### config.mk
export PLATFORM = ihp-sg13g2
export DESIGN_NAME = serial_subtractor_nbit
export DESIGN_NICKNAME = d
export VERILOG_FILES = /design/src/rtl/serial_subtractor_nbit.sv
export SDC_FILE = /design/constraint.sdc
export NUM_CORES = 1
export LEC_CHECK = 0
export BUFFER_PORTS_ARGS = -buffer_cell sg13g2_buf_2
export CAP_MARGIN = 25
export CORE_MARGIN = 24
export CORE_UTILIZATION = 40
export CTS_CLUSTER_SIZE = 8
export DETAILED_ROUTE_END_ITERATION = 6
export PLACE_DENSITY = 0.65
export SETUP_SLACK_MARGIN = 0.2
export SYNTH_ARGS = -nofsm -noshare
export SYNTH_HDL_FRONTEND = slang
export SYNTH_SLANG_ARGS = --single-unit
### constraint.sdc
create_clock -name Clk -period 1.65 [get_ports Clk]
set_input_delay 0.0825 -clock Clk [delete_from_list [all_inputs] [get_ports Clk]]
set_output_delay 0.0825 -clock Clk [all_outputs]
set_load 0.05 [all_outputs]
### src/rtl/serial_subtractor_nbit.sv
// Bit-serial N-bit subtractor: D = A - B - Bin, one bit per clock, LSB first,
// with a Start/Busy/Done handshake and registered borrow/overflow/zero flags.
module serial_subtractor_nbit #(
  parameter int WIDTH = 8
) (
  input  logic             Clk,
  input  logic             Reset,
  input  logic             Start,
  input  logic [WIDTH-1:0] A,
  input  logic [WIDTH-1:0] B,
  input  logic             Bin,
  output logic             Busy,
  output logic             Done,
  output logic [WIDTH-1:0] D,
  output logic             Bout,
  output logic             Ovf,
  output logic             Zero
);
  localparam int CW = $clog2(WIDTH) + 1;

  typedef enum logic [1:0] {IDLE, SHIFT, DONE} state_t;

  state_t           state_q, state_d;
  logic [WIDTH-1:0] sa_q, sb_q, sr_q;
  logic             br_q;
  logic [CW-1:0]    cnt_q;
  logic             msba_q, msbb_q;
  logic [WIDTH-1:0] d_q;
  logic             bout_q, ovf_q, zero_q, done_q;

  // Full-subtractor cell on the current LSBs.
  logic diff_bit, br_nx;
  assign diff_bit = sa_q[0] ^ sb_q[0] ^ br_q;
  assign br_nx    = (~sa_q[0] & sb_q[0]) | (~(sa_q[0] ^ sb_q[0]) & br_q);

  always_comb begin
    state_d = state_q;
    case (state_q)
      IDLE:    if (Start) state_d = SHIFT;
      SHIFT:   if (cnt_q == CW'(WIDTH-1)) state_d = DONE;
      DONE:    state_d = IDLE;
      default: state_d = IDLE;
    endcase
  end

  always_ff @(posedge Clk or posedge Reset) begin
    if (Reset) state_q <= IDLE;
    else       state_q <= state_d;
  end

  always_ff @(posedge Clk or posedge Reset) begin
    if (Reset) begin
      sa_q   <= '0;
      sb_q   <= '0;
      sr_q   <= '0;
      br_q   <= 1'b0;
      cnt_q  <= '0;
      msba_q <= 1'b0;
      msbb_q <= 1'b0;
      d_q    <= '0;
      bout_q <= 1'b0;
      ovf_q  <= 1'b0;
      zero_q <= 1'b0;
      done_q <= 1'b0;
    end else begin
      // Done is registered so it rises together with the result registers.
      done_q <= (state_q == DONE);
      case (state_q)
        IDLE: if (Start) begin
          sa_q   <= A;
          sb_q   <= B;
          br_q   <= Bin;
          cnt_q  <= '0;
          msba_q <= A[WIDTH-1];
          msbb_q <= B[WIDTH-1];
        end
        SHIFT: begin
          sr_q  <= {diff_bit, sr_q[WIDTH-1:1]};
          sa_q  <= {1'b0, sa_q[WIDTH-1:1]};
          sb_q  <= {1'b0, sb_q[WIDTH-1:1]};
          br_q  <= br_nx;
          cnt_q <= cnt_q + CW'(1);
        end
        DONE: begin
          d_q    <= sr_q;
          bout_q <= br_q;
          ovf_q  <= (msba_q != msbb_q) && (sr_q[WIDTH-1] != msba_q);
          zero_q <= (sr_q == '0);
        end
        default: ;
      endcase
    end
  end

  assign Busy = (state_q == SHIFT);
  assign Done = done_q;
  assign D    = d_q;
  assign Bout = bout_q;
  assign Ovf  = ovf_q;
  assign Zero = zero_q;
endmodule
# Word level (Yosys, flattened, before mapping)
# Cells that the tools add are included.
word_totals:
  out_inout_bits: 13
  regBits: 45
op_classes:
  n_bitwise: 7
  n_reduce_logical: 7
  n_mux: 11
  addsub: 1
  eq_ne: 7
ops:
  columns: ["operator", "n"]
  rows:
  - ["8-bit one-hot mux with 2 select lines", 2]
  - ["8-bit 2-to-1 mux", 2]
  - ["8-bit logical NOT", 1]
  - ["4-bit one-hot mux with 2 select lines", 1]
  - ["2-bit AND reduction", 3]
  - ["4-bit by 1-bit adder with 4-bit output (second input constant)", 1]
  - ["4-bit by 3-bit == test with 1-bit output (second input constant)", 1]
  - ["2-bit 2-to-1 mux", 2]
  - ["4-bit 2-to-1 mux", 1]
  - ["2-bit one-hot mux with 2 select lines", 1]
  - ["1-bit bitwise AND", 2]
  - ["2-bit by 1-bit == test with 1-bit output (second input constant)", 1]
  - ["2-bit == test (second input constant)", 1]
  - ["2-bit logical NOT", 1]
  - ["1-bit != test", 2]
  - ["2-bit by 1-bit != test with 1-bit output (second input constant)", 1]
  - ["2-bit != test (second input constant)", 1]
  - ["1-bit inverter", 2]
  - ["1-bit one-hot mux with 2 select lines", 1]
  - ["2-bit nonzero test", 1]
  - ["1-bit bitwise XOR", 2]
  - ["1-bit logical AND", 1]
  - ["1-bit 2-to-1 mux", 1]
  - ["1-bit OR", 1]

# Longest topological paths before layout
# Gate-level depths: netlist of the first run.
depth:
  ltp_word: 5
  mapped_depth: 6

# Worst setup path after synthesis of the first run
# Ideal clock, no wire load.
synth_timing:
  path_kind: "flip-flop to flip-flop"
  start: "register state_q[1]"
  end: "register cnt_q[0]"
  period_less_slack_ns: 1.009
  arrival_ns: 0.890
  setup_ns: 0.118
  stages_incl_launch_ff: 7
  path_slack_ns: 0.641
  n_path_buf: 3
  cell_sequence: "dfrbpq_1 > buf_16 > nand2b_2 > buf_8 > buf_8 > inv_1 > mux2_1"
synth_via:
  elab_chain_cells: 3
synth_rtl:
  columns: ["item", "line_no", "source"]
  rows:
  - ["start: declaration", "23", "state_t state_q, state_d;"]
  - ["start signal: assignment", "48", "else state_q <= state_d;"]
  - ["2-bit by 1-bit == test with 1-bit output *", null, null]
  - ["named net Busy", "12", "output logic Busy,"]
  - ["2-bit nonzero test (no line)", null, null]
  - ["2-bit AND reduction (no line)", null, null]
  - ["end signal: assignment", "82", "cnt_q <= cnt_q + CW'(1);"]
  - ["end: declaration", "26", "logic [CW-1:0] cnt_q;"]
# The timed path passes the listed nets; every way through them passes the cells marked *.
# A chain may end at the register's enable or synchronous reset.

# Final worst setup path of the first run
layout_timing:
  start: "register state_q[0]"
  end: "register sb_q[5]"
layout_via:
  elab_chain_cells: 3
layout_rtl:
  columns: ["item", "line_no", "source"]
  rows:
  - ["2-bit by 1-bit == test with 1-bit output or 2-bit logical NOT (tied branches)", "68", "case (state_q)"]
  - ["2-bit nonzero test (no line) or 2-bit != test (tied branches)", null, null]
  - ["2-bit AND reduction (no line)", null, null]
  - ["end signal: assignment", "80", "sb_q <= {1'b0, sb_q[WIDTH-1:1]};"]
  - ["end: declaration", "24", "logic [WIDTH-1:0] sa_q, sb_q, sr_q;"]
# Several ways; a longest one is shown, not always the timed one.

==> results of run 1 <==
-- Yosys cell counts (3+ instances only) --
master | count | area [um2]
o21ai_1 | 10 | 90.72
nor2_1 | 3 | 21.77
nand3_1 | 3 | 27.22
nand2_1 | 6 | 43.55
inv_1 | 7 | 38.10
dfrbpq_1 | 45 | 2204
mux2_2 | 5 | 99.79
nor4_1 | 3 | 32.66
nand2b_1 | 3 | 27.22
mux2_1 | 43 | 780.2
buf_8 | 4 | 94.35
-- sequential cells by signal, summed over array words and instances, names as in the netlist, 2 cells and up --
signal / count
state_q: 2
cnt_q: 4
sr_q: 8
sa_q: 8
D: 8
sb_q: 8
-- per-stage QoR --
stage	utilization (%)	setup slack [ns]	power (uW)
floorplan	-	0.5741	3319
global placement	43.15	0.6241	3414
detailed placement	43.15	0.5828	3462
CTS	44.75	0.5701	3894
global route	44.75	0.5049	4050
finish	44.75	0.5707	3852
-- cells by family after synthesis --
logic type / count (synthesis)
buffers and inverters: 15
flip-flops: 45
multiplexers: 48
AND/OR/NAND/NOR: 29
AO/OA/AOI/OAI: 14
XOR/XNOR: 2
-- final timing paths --
check                                            start                  end  slack [ns]  cells after the start
min in group asynchronous                        Reset     D[7]$_DFFE_PP0P_        0.21                      2
worst min register to register         Ovf$_DFFE_PP0P_      Ovf$_DFFE_PP0P_        0.29                      2
worst max-delay path            state_q[0]$_DFFE_PP0P_  sb_q[5]$_DFFE_PP0P_        0.57                      4
max in group asynchronous                        Reset  sr_q[3]$_DFFE_PP0P_        0.99                      4
worst max register to register  state_q[0]$_DFFE_PP0P_  sb_q[5]$_DFFE_PP0P_        0.57                      4
worst min-delay path                              A[7]   msba_q$_DFFE_PP0P_        0.05                      2
-- critical path: cells and delay by family (launching register included) --
family        cells  cell delay (ns)
flops             1             0.24
buf+inv           1             0.21
simple gates      2             0.30
mux               1             0.21
-- power groups by stage --
stage          clock, uW  combinational [uW]  sequential [uW]
4_1_cts              446                1130             2320
3_5_place_dp           0                1120             2340
2_1_floorplan          0                 911             2410
3_3_place_gp           0                1100             2320
5_1_grt              486                1210             2360
6_report             431                1110             2310
-- final cells by class --
type | instances | area (um2) | area share [%]
clock inverters | 3 | 16.33 | 0.3982
inverters | 7 | 38.10 | 0.9292
clock buffers | 9 | 130.6 | 3.186
repair buffers | 45 | 384.7 | 9.381
multi-input cells | 93 | 1326 | 32.35
flip-flops and latches | 45 | 2205 | 53.76
-- per-layer routing --
metal | up-vias | wire length (um) | global-route usage, %
Metal1 | 672 | - | -
Metal2 | 536 | 3190 | 9.794
Metal3 | 4 | 2506 | 6.049
Metal4 | 0 | 18 | 0
Metal5 | - | 0 | 0
==> flow_summary.ini, run 1 <==
[yosys]
synth_comb_area_leader = multiplexers
synth.distinct_cells = 25
synth-compound-area-share_pct = 3.751
yosys_warnings = 1
synth_xor_xnor_area_share_pct = 0.7696
synth.ff_latch_count = 45
yosysSeqAreaShare_pct = 58.44
synth_mux_area_share_pct = 23.33
synth_area_per_cell_um2 = 24.65
synthSimpleGateAreaFrac_pct = 7.311
synth_fp_nets = 173
syn_inst = 153
synth_ff_type = dfrbpq_1
syn-cell-area_um2 = 3772

[floorplan]
die_x_um = 145.1
taps = 0
start_util_pct = 41.17
die_area_um2 = 21060
coreArea_um2 = 9163
io-pin-count = 33
die_h_um = 145.1
row_count = 25

[critical_path]
slowest_stage = dfrbpq_1
cp-start-kind = register
critPathKind = register to register
cp_slowest_stage_delay_ns = 0.24
cp_max_fo = 8
cp_cell_sequence = nor2_2 > or2_2 > buf_1 > mux2_1
arrival_ns = 1.19
required_ns = 1.76
end_kind = register

[timing]
final.setup.tns_ns = 0
hold_viol = 0
clock_skew_ns = 0.004693
slew_headroom_pct = 90.68
worstMarginPinSlew_ns = 0.2336
period_needed_ns = 1.079
drv_fanout = 0
setup_viol = 0
maxSlewViolCount = 0
rsz0062_at_grt = no
timing.hold.ws_ns = 0.05023
min_period_over_period_pct = 65.41
fmax_ghz = 0.9265

[global_route]
grt_pass1_vias = 1322
grt_pass1_wl_um = 8784
grt_max_degree = 9
antenna_found_initial = 0
globalRouteOverflowTotal = 0
grt_use_total_pct = 3.853

[pwr]
seqPwrFrac_pct = 60.0
netSwitchingPower_uw = 919.9
netSwitchingFraction_pct = 23.88
p_int_uw = 2931
p_leak_uw = 0.3404
power_density_nw_per_um2 = 939.3
ir_worst_vdd_mv = 3.431
clkPwrFrac_pct = 11.2
p_comb_share_pct = 28.8

[route]
routed_wl_um = 5715
via_count = 1212
routed_via_density = 6.000
final_antenna_net_count = 0
firstDrtPassIters = 4
drt_iter0_drc = 77
wl_per_cell_um = 28.29
drcViolationCount = 0

[cells_and_area]
final_common_cell = dfrbpq_1
fill_cells = 530
fin_cells = 202
antenna-diode-count = 0
fin_nets = 221
synthToLayoutAreaGrowth_pct = 8.706
fin_area_um2 = 4101
layout-drive-gt1-share_pct = 25.25
final_cell_mix = dfrbpq_1, mux2_1, buf_2, buf_1

[cts]
ctsHtreeMaxLevel = 3
cts_buffer_depth = 2
cts_setup_buffers = 0
clk_pin_slew_ns = 0.04
cts-hold-fix-buffers = 0
cts_buffers = 9
ctsResizeCount = 0
clkLatencyLatePin_ns = 0.23
root_buffer = buf_4
cts_tree = built
cts.sinks = 45

[placed_design]
hpwl_um = 4526
placed_cell_area_um2 = 3954
io_buffers = 32
gp_congestion = 0.4976
dp.cells = 190

[hold_path]
hold_path_class = input port to register

[status]
status = completed

[run]
cap_violations = 0
Power figures use the tool's default switching activity.
==> run 2: changes to the inputs <==
==> constraint.sdc (replaced) <==
create_clock -name Clk -period 1.04 [get_ports Clk]
set_input_delay 0.052 -clock Clk [delete_from_list [all_inputs] [get_ports Clk]]
set_output_delay 0.052 -clock Clk [all_outputs]
set_load 0.05 [all_outputs]
==> run 2 against run 1 <==
Register-to-register slack lost 0.42 ns. Final area increased by 9.6%. Global-route usage is 0.26 points higher. Via count rose by 6.1%. Largest cell class unchanged. Highest routed layer unchanged.
==> flow_summary.ini, run 2 (synthesis results as in run 1) <==
[status]
status = completed

[critical_path]
critPathKind = register to register
path_buf_inv = 2
cp_slowest_stage_delay_ns = 0.20
arrival_ns = 1.01
slowest_stage = dfrbpq_2
cp-start-kind = register
path_common_cell = mux2_1
crit_family = multiplexers
cp_cell_sequence = nand2b_2 > buf_4 > buf_8 > mux2_1 > mux2_1
required_ns = 1.16
end_kind = register
cp_max_fo = 7

[cells_and_area]
fin_nets = 239
synthToLayoutAreaGrowth_pct = 19.14
layout-drive-gt1-share_pct = 30.80
fin_area_um2 = 4494
final_cell_mix = dfrbpq_1, mux2_1, buf_2, buf_1, buf_4
fill_cells = 521
antenna-diode-count = 0
postLayoutCoreUtil_pct = 49.05

[route]
wirelength_metal2_um = 3429
drcViolationCount = 0
routed_via_density = 5.741
drt_iter0_drc = 47
routed_wl_um = 6119
routed-wl-metal3_um = 2598
via_count = 1286
final_antenna_net_count = 0
wl_per_cell_um = 27.32
dr_wl_metal4_um = 91
firstDrtPassIters = 4

[timing]
final.setup.tns_ns = 0
drv_fanout = 0
slew_headroom_pct = 90.51
rsz0062_at_grt = yes
setup_viol = 0
min_period_over_period_pct = 85.58
hold_viol = 0
period_needed_ns = 0.8901
fmax_ghz = 1.124
clock_skew_ns = 0.005804
worstMarginPinSlew_ns = 0.2379
maxSlewViolCount = 0

[global_route]
grt_pass1_vias = 1421
antenna_found_initial = 0
grt_use_metal3_pct = 6.575
grt_util_metal2_pct = 10.29
grt_use_total_pct = 4.110
grt_pass1_wl_um = 9432
busiest_layer = Metal2
grt_max_degree = 9
globalRouteOverflowTotal = 0
use_metal4_pct = 0

[cts]
ctsHtreeMaxLevel = 3
clk_pin_slew_ns = 0.05
root_buffer = buf_4
cts.sinks = 45
cts_buffer_depth = 2
cts_buffers = 9
clkLatencyLatePin_ns = 0.23
cts_tree = built

[pwr]
power_density_nw_per_um2 = 1469
p_leak_uw = 0.3214
ir_worst_vdd_mv = 7.861

[floorplan]
die_area_um2 = 21060
start_util_pct = 41.17
taps = 0
die_h_um = 145.1
io-pin-count = 33
row_count = 25
coreArea_um2 = 9163
die_x_um = 145.1

[placed_design]
placed_cell_area_um2 = 4006
gp_congestion = 0.4956
io_buffers = 32
hpwl_um = 4568

[run]
cap_violations = 0

[hold_path]
hold_path_class = input port to register
run 2: where the power goes:
group,internal (uW),switching (uW)
registers,3340,339
logic,1300,868
clock network,370,382
total,5010,1590
run 2: timing repair:
item	4_1_cts	5_1_grt
setup buffers	10	3
gates cloned	0	0
setup endpoints to repair	37	32
hold endpoints to repair	0	2
hold buffers	0	2
pin swaps	2	0
resized for setup	16	7
run 2: worst register-to-register path: cells and delay by family (launching register included):
kind | cells | stage delay (ns)
multiplexers | 2 | 0.27
flip-flops | 1 | 0.20
AND/OR/NAND/NOR | 1 | 0.10
buffers and inverters | 2 | 0.21
run 2: metal layers:
layer	vias to the layer above	share of wire [%]
Metal1	715	-
Metal4	0	1.5
Metal3	18	42
Metal2	553	56
Metal5	-	0
run 2: path summary, 6_finish.rpt:
check | depth (start not counted) | slack [ns] | startpoint | endpoint
min | 3 | 0.06 | Bin | br_q$_DFFE_PP0P_
max in group asynchronous | 3 | 0.65 | Reset | cnt_q[0]$_DFFE_PP0P_
max reg2reg | 5 | 0.15 | state_q[1]$_DFFE_PP0P_ | sb_q[0]$_DFFE_PP0P_
min in group asynchronous | 2 | 0.08 | Reset | Bout$_DFFE_PP0P_
min reg2reg | 2 | 0.29 | Zero$_DFFE_PP0P_ | Zero$_DFFE_PP0P_
max | 5 | 0.15 | state_q[1]$_DFFE_PP0P_ | sb_q[0]$_DFFE_PP0P_
run 2: through the flow:
| stage | hold slack (ns) | total power [uW] | instances | setup slack, ns |
|---|---|---|---|---|
| after detailed placement | 0.2543 | 5557 | 193 | 0.06383 |
| after CTS | 0.009363 | 6603 | 219 | 0.1640 |
| after global routing | 0.06378 | 6930 | 224 | 0.1106 |
| after floorplan | 0.1812 | 5277 | 153 | 0.1643 |
| after global placement | 0.2510 | 5471 | 193 | 0.09646 |
| final | 0.06455 | 6600 | 224 | 0.1499 |
run 2: final cells by class:
cell class                 count  area, um2  area share [%]
clock buffer                  13      159.7           3.553
clock inverter                 3      16.33          0.3633
inverter                       7      52.62           1.171
multi-input combinational     93       1335           29.71
sequential                    45       2208           49.13
timing repair buffer          63      722.1           16.07
==> run 3: changes to the inputs <==
--- a/config.mk
+++ b/config.mk
@@ -11,7 +11,7 @@
 export CORE_UTILIZATION = 40
 export CTS_CLUSTER_SIZE = 8
 export DETAILED_ROUTE_END_ITERATION = 6
-export PLACE_DENSITY = 0.65
+export PLACE_DENSITY = 0.6
 export SETUP_SLACK_MARGIN = 0.2
 export SYNTH_ARGS = -nofsm -noshare
 export SYNTH_HDL_FRONTEND = slang
==> run 3 against run 2 <==
Critical path depth stayed put. Count of clock-buffer cells in the layout did not move. Sequential cell count is the same. Final area down 0.93%. Cell count decreased by 2.2%. Sequential share of layout area up 0.46 points. Global-route usage rose by 0.11 points. Maximum frequency increased by 1.5%. Wire length fell by 0.21%. Sequential power hardly changed. Power increased by 0.27%. Critical path type unchanged.
==> flow_summary.ini, run 3 (synthesis results as in run 1) <==
[cells_and_area]
fin_cells = 219
synthToLayoutAreaGrowth_pct = 18.04
fin_nets = 234
fin_area_um2 = 4453
antenna-diode-count = 0
final_cell_mix = dfrbpq_1, mux2_1, buf_2, buf_1, buf_4
layout-drive-gt1-share_pct = 32.42

[placed_design]
io_buffers = 32
dp.cells = 194
hpwl_um = 4704
placed_cell_area_um2 = 4028
dp_slack_ns = 0.07344
gp_congestion = 0.4878

[cts]
ctsHtreeMaxLevel = 3
cts_buffer_depth = 2
root_buffer = buf_4
cts.sinks = 45
clkLatencyLatePin_ns = 0.23
cts_buffers = 9
cts_tree = built
clk_pin_slew_ns = 0.05

[floorplan]
die_h_um = 145.1
row_count = 25
coreArea_um2 = 9163
io-pin-count = 33
taps = 0
die_area_um2 = 21060
start_util_pct = 41.17
die_x_um = 145.1

[timing]
fmax_ghz = 1.141
hold_viol = 0
min_period_over_period_pct = 84.28
worstMarginPinSlew_ns = 0.2263
final.setup.tns_ns = 0
rsz0062_at_grt = yes
clock_skew_ns = 0.006992
maxSlewViolCount = 0
drv_fanout = 0
slew_headroom_pct = 90.98
timing.final.ws_setup_ns = 0.1634
setup_viol = 0
period_needed_ns = 0.8766

[global_route]
globalRouteOverflowTotal = 0
grt_pass1_wl_um = 9669
grt_pass1_vias = 1407
antenna_found_initial = 0
grt_use_total_pct = 4.218
grt_max_degree = 9

[critical_path]
required_ns = 1.15
path_depth = 5
arrival_ns = 0.99
cp_cell_sequence = nand2b_2 > buf_8 > buf_16 > mux2_2 > mux2_1
slowest_stage = dfrbpq_2
r2r_start = state_q[1]$_DFFE_PP0P_
cp_slowest_stage_delay_ns = 0.19
cp-start-kind = register
reg2reg_depth = 5
critPathKind = register to register
path_buf_inv = 2
end_kind = register
reg2reg_slack_ns = 0.16
cp_max_fo = 4
r2r_end = sa_q[3]$_DFFE_PP0P_
crit_family = multiplexers

[route]
firstDrtPassIters = 4
drt_iter0_drc = 71
routed_via_density = 5.881
wirelength_metal2_um = 3381
dr_wl_metal4_um = 193
drcViolationCount = 0
top_layer_used = Metal4
via_count = 1288
routed-wl-metal3_um = 2531
wl_per_cell_um = 27.88
routed_wl_um = 6106
final_antenna_net_count = 0

[hold_path]
min_path_cells = 2
hold_path_class = input port to register
whs_endpoint = msbb_q$_DFFE_PP0P_
hold_start = B[7]

[pwr]
p_leak_uw = 0.3254
finalPower_uw = 6619
power_density_nw_per_um2 = 1486
ir_worst_vdd_mv = 9.524

[status]
status = completed

[run]
cap_violations = 0
[run 3: cell count changes in the layout (fill, tap and decap cells not counted), sizes merged]
| cell | change |
|---|---|
| buf | -3 |
| dlygate4sd3 | -2 |
[run 3: area by class of cell]
class | count | area (um2)
clock inverter | 3 | 16.33
timing repair buffer | 58 | 684.0
clock buffer | 13 | 159.7
fill | 517 | 4710
multi-input combinational | 93 | 1332
inverter | 7 | 52.62
sequential | 45 | 2208
[run 3: worst max-delay path by stage]
| stage | startpoint | end | slack, ns |
|---|---|---|---|
| 2_1_floorplan | state_q[1]$_DFFE_PP0P_ | sa_q[0]$_DFFE_PP0P_ | 0.16 |
| 3_3_place_gp | state_q[1]$_DFFE_PP0P_ | sb_q[1]$_DFFE_PP0P_ | 0.12 |
| 3_5_place_dp | state_q[1]$_DFFE_PP0P_ | sb_q[3]$_DFFE_PP0P_ | 0.07 |
| 4_1_cts | state_q[1]$_DFFE_PP0P_ | sa_q[3]$_DFFE_PP0P_ | 0.18 |
| 5_1_grt | state_q[1]$_DFFE_PP0P_ | sa_q[3]$_DFFE_PP0P_ | 0.14 |
| 6_report | state_q[1]$_DFFE_PP0P_ | sa_q[3]$_DFFE_PP0P_ | 0.16 |
[run 3: power by group]
part           switching (uW)  internal, uW
sequential                334          3340
combinational             871          1320
clock                     379           370
[run 3: repair_timing]
action	in CTS	in global routing
hold buffers	0	0
endpoints found under the setup margin	30	32
pin swaps	2	1
setup buffers	6	3
gates cloned	0	0
gates resized for setup	12	10
[run 3: per-stage QoR]
step	hold WS [ns]	utilization, %
after floorplan	0.1812	-
after global placement	0.2520	43.96
after detailed placement	0.2527	43.96
after CTS	0.01558	47.25
after global routing	0.004856	48.59
final	0.02510	48.59
[run 3: metal layers]
layer   track usage (%)  vias up
Metal1                -      704
Metal2            11.06      548
Metal3            6.361       36
Metal4                0        0
Metal5                0        -
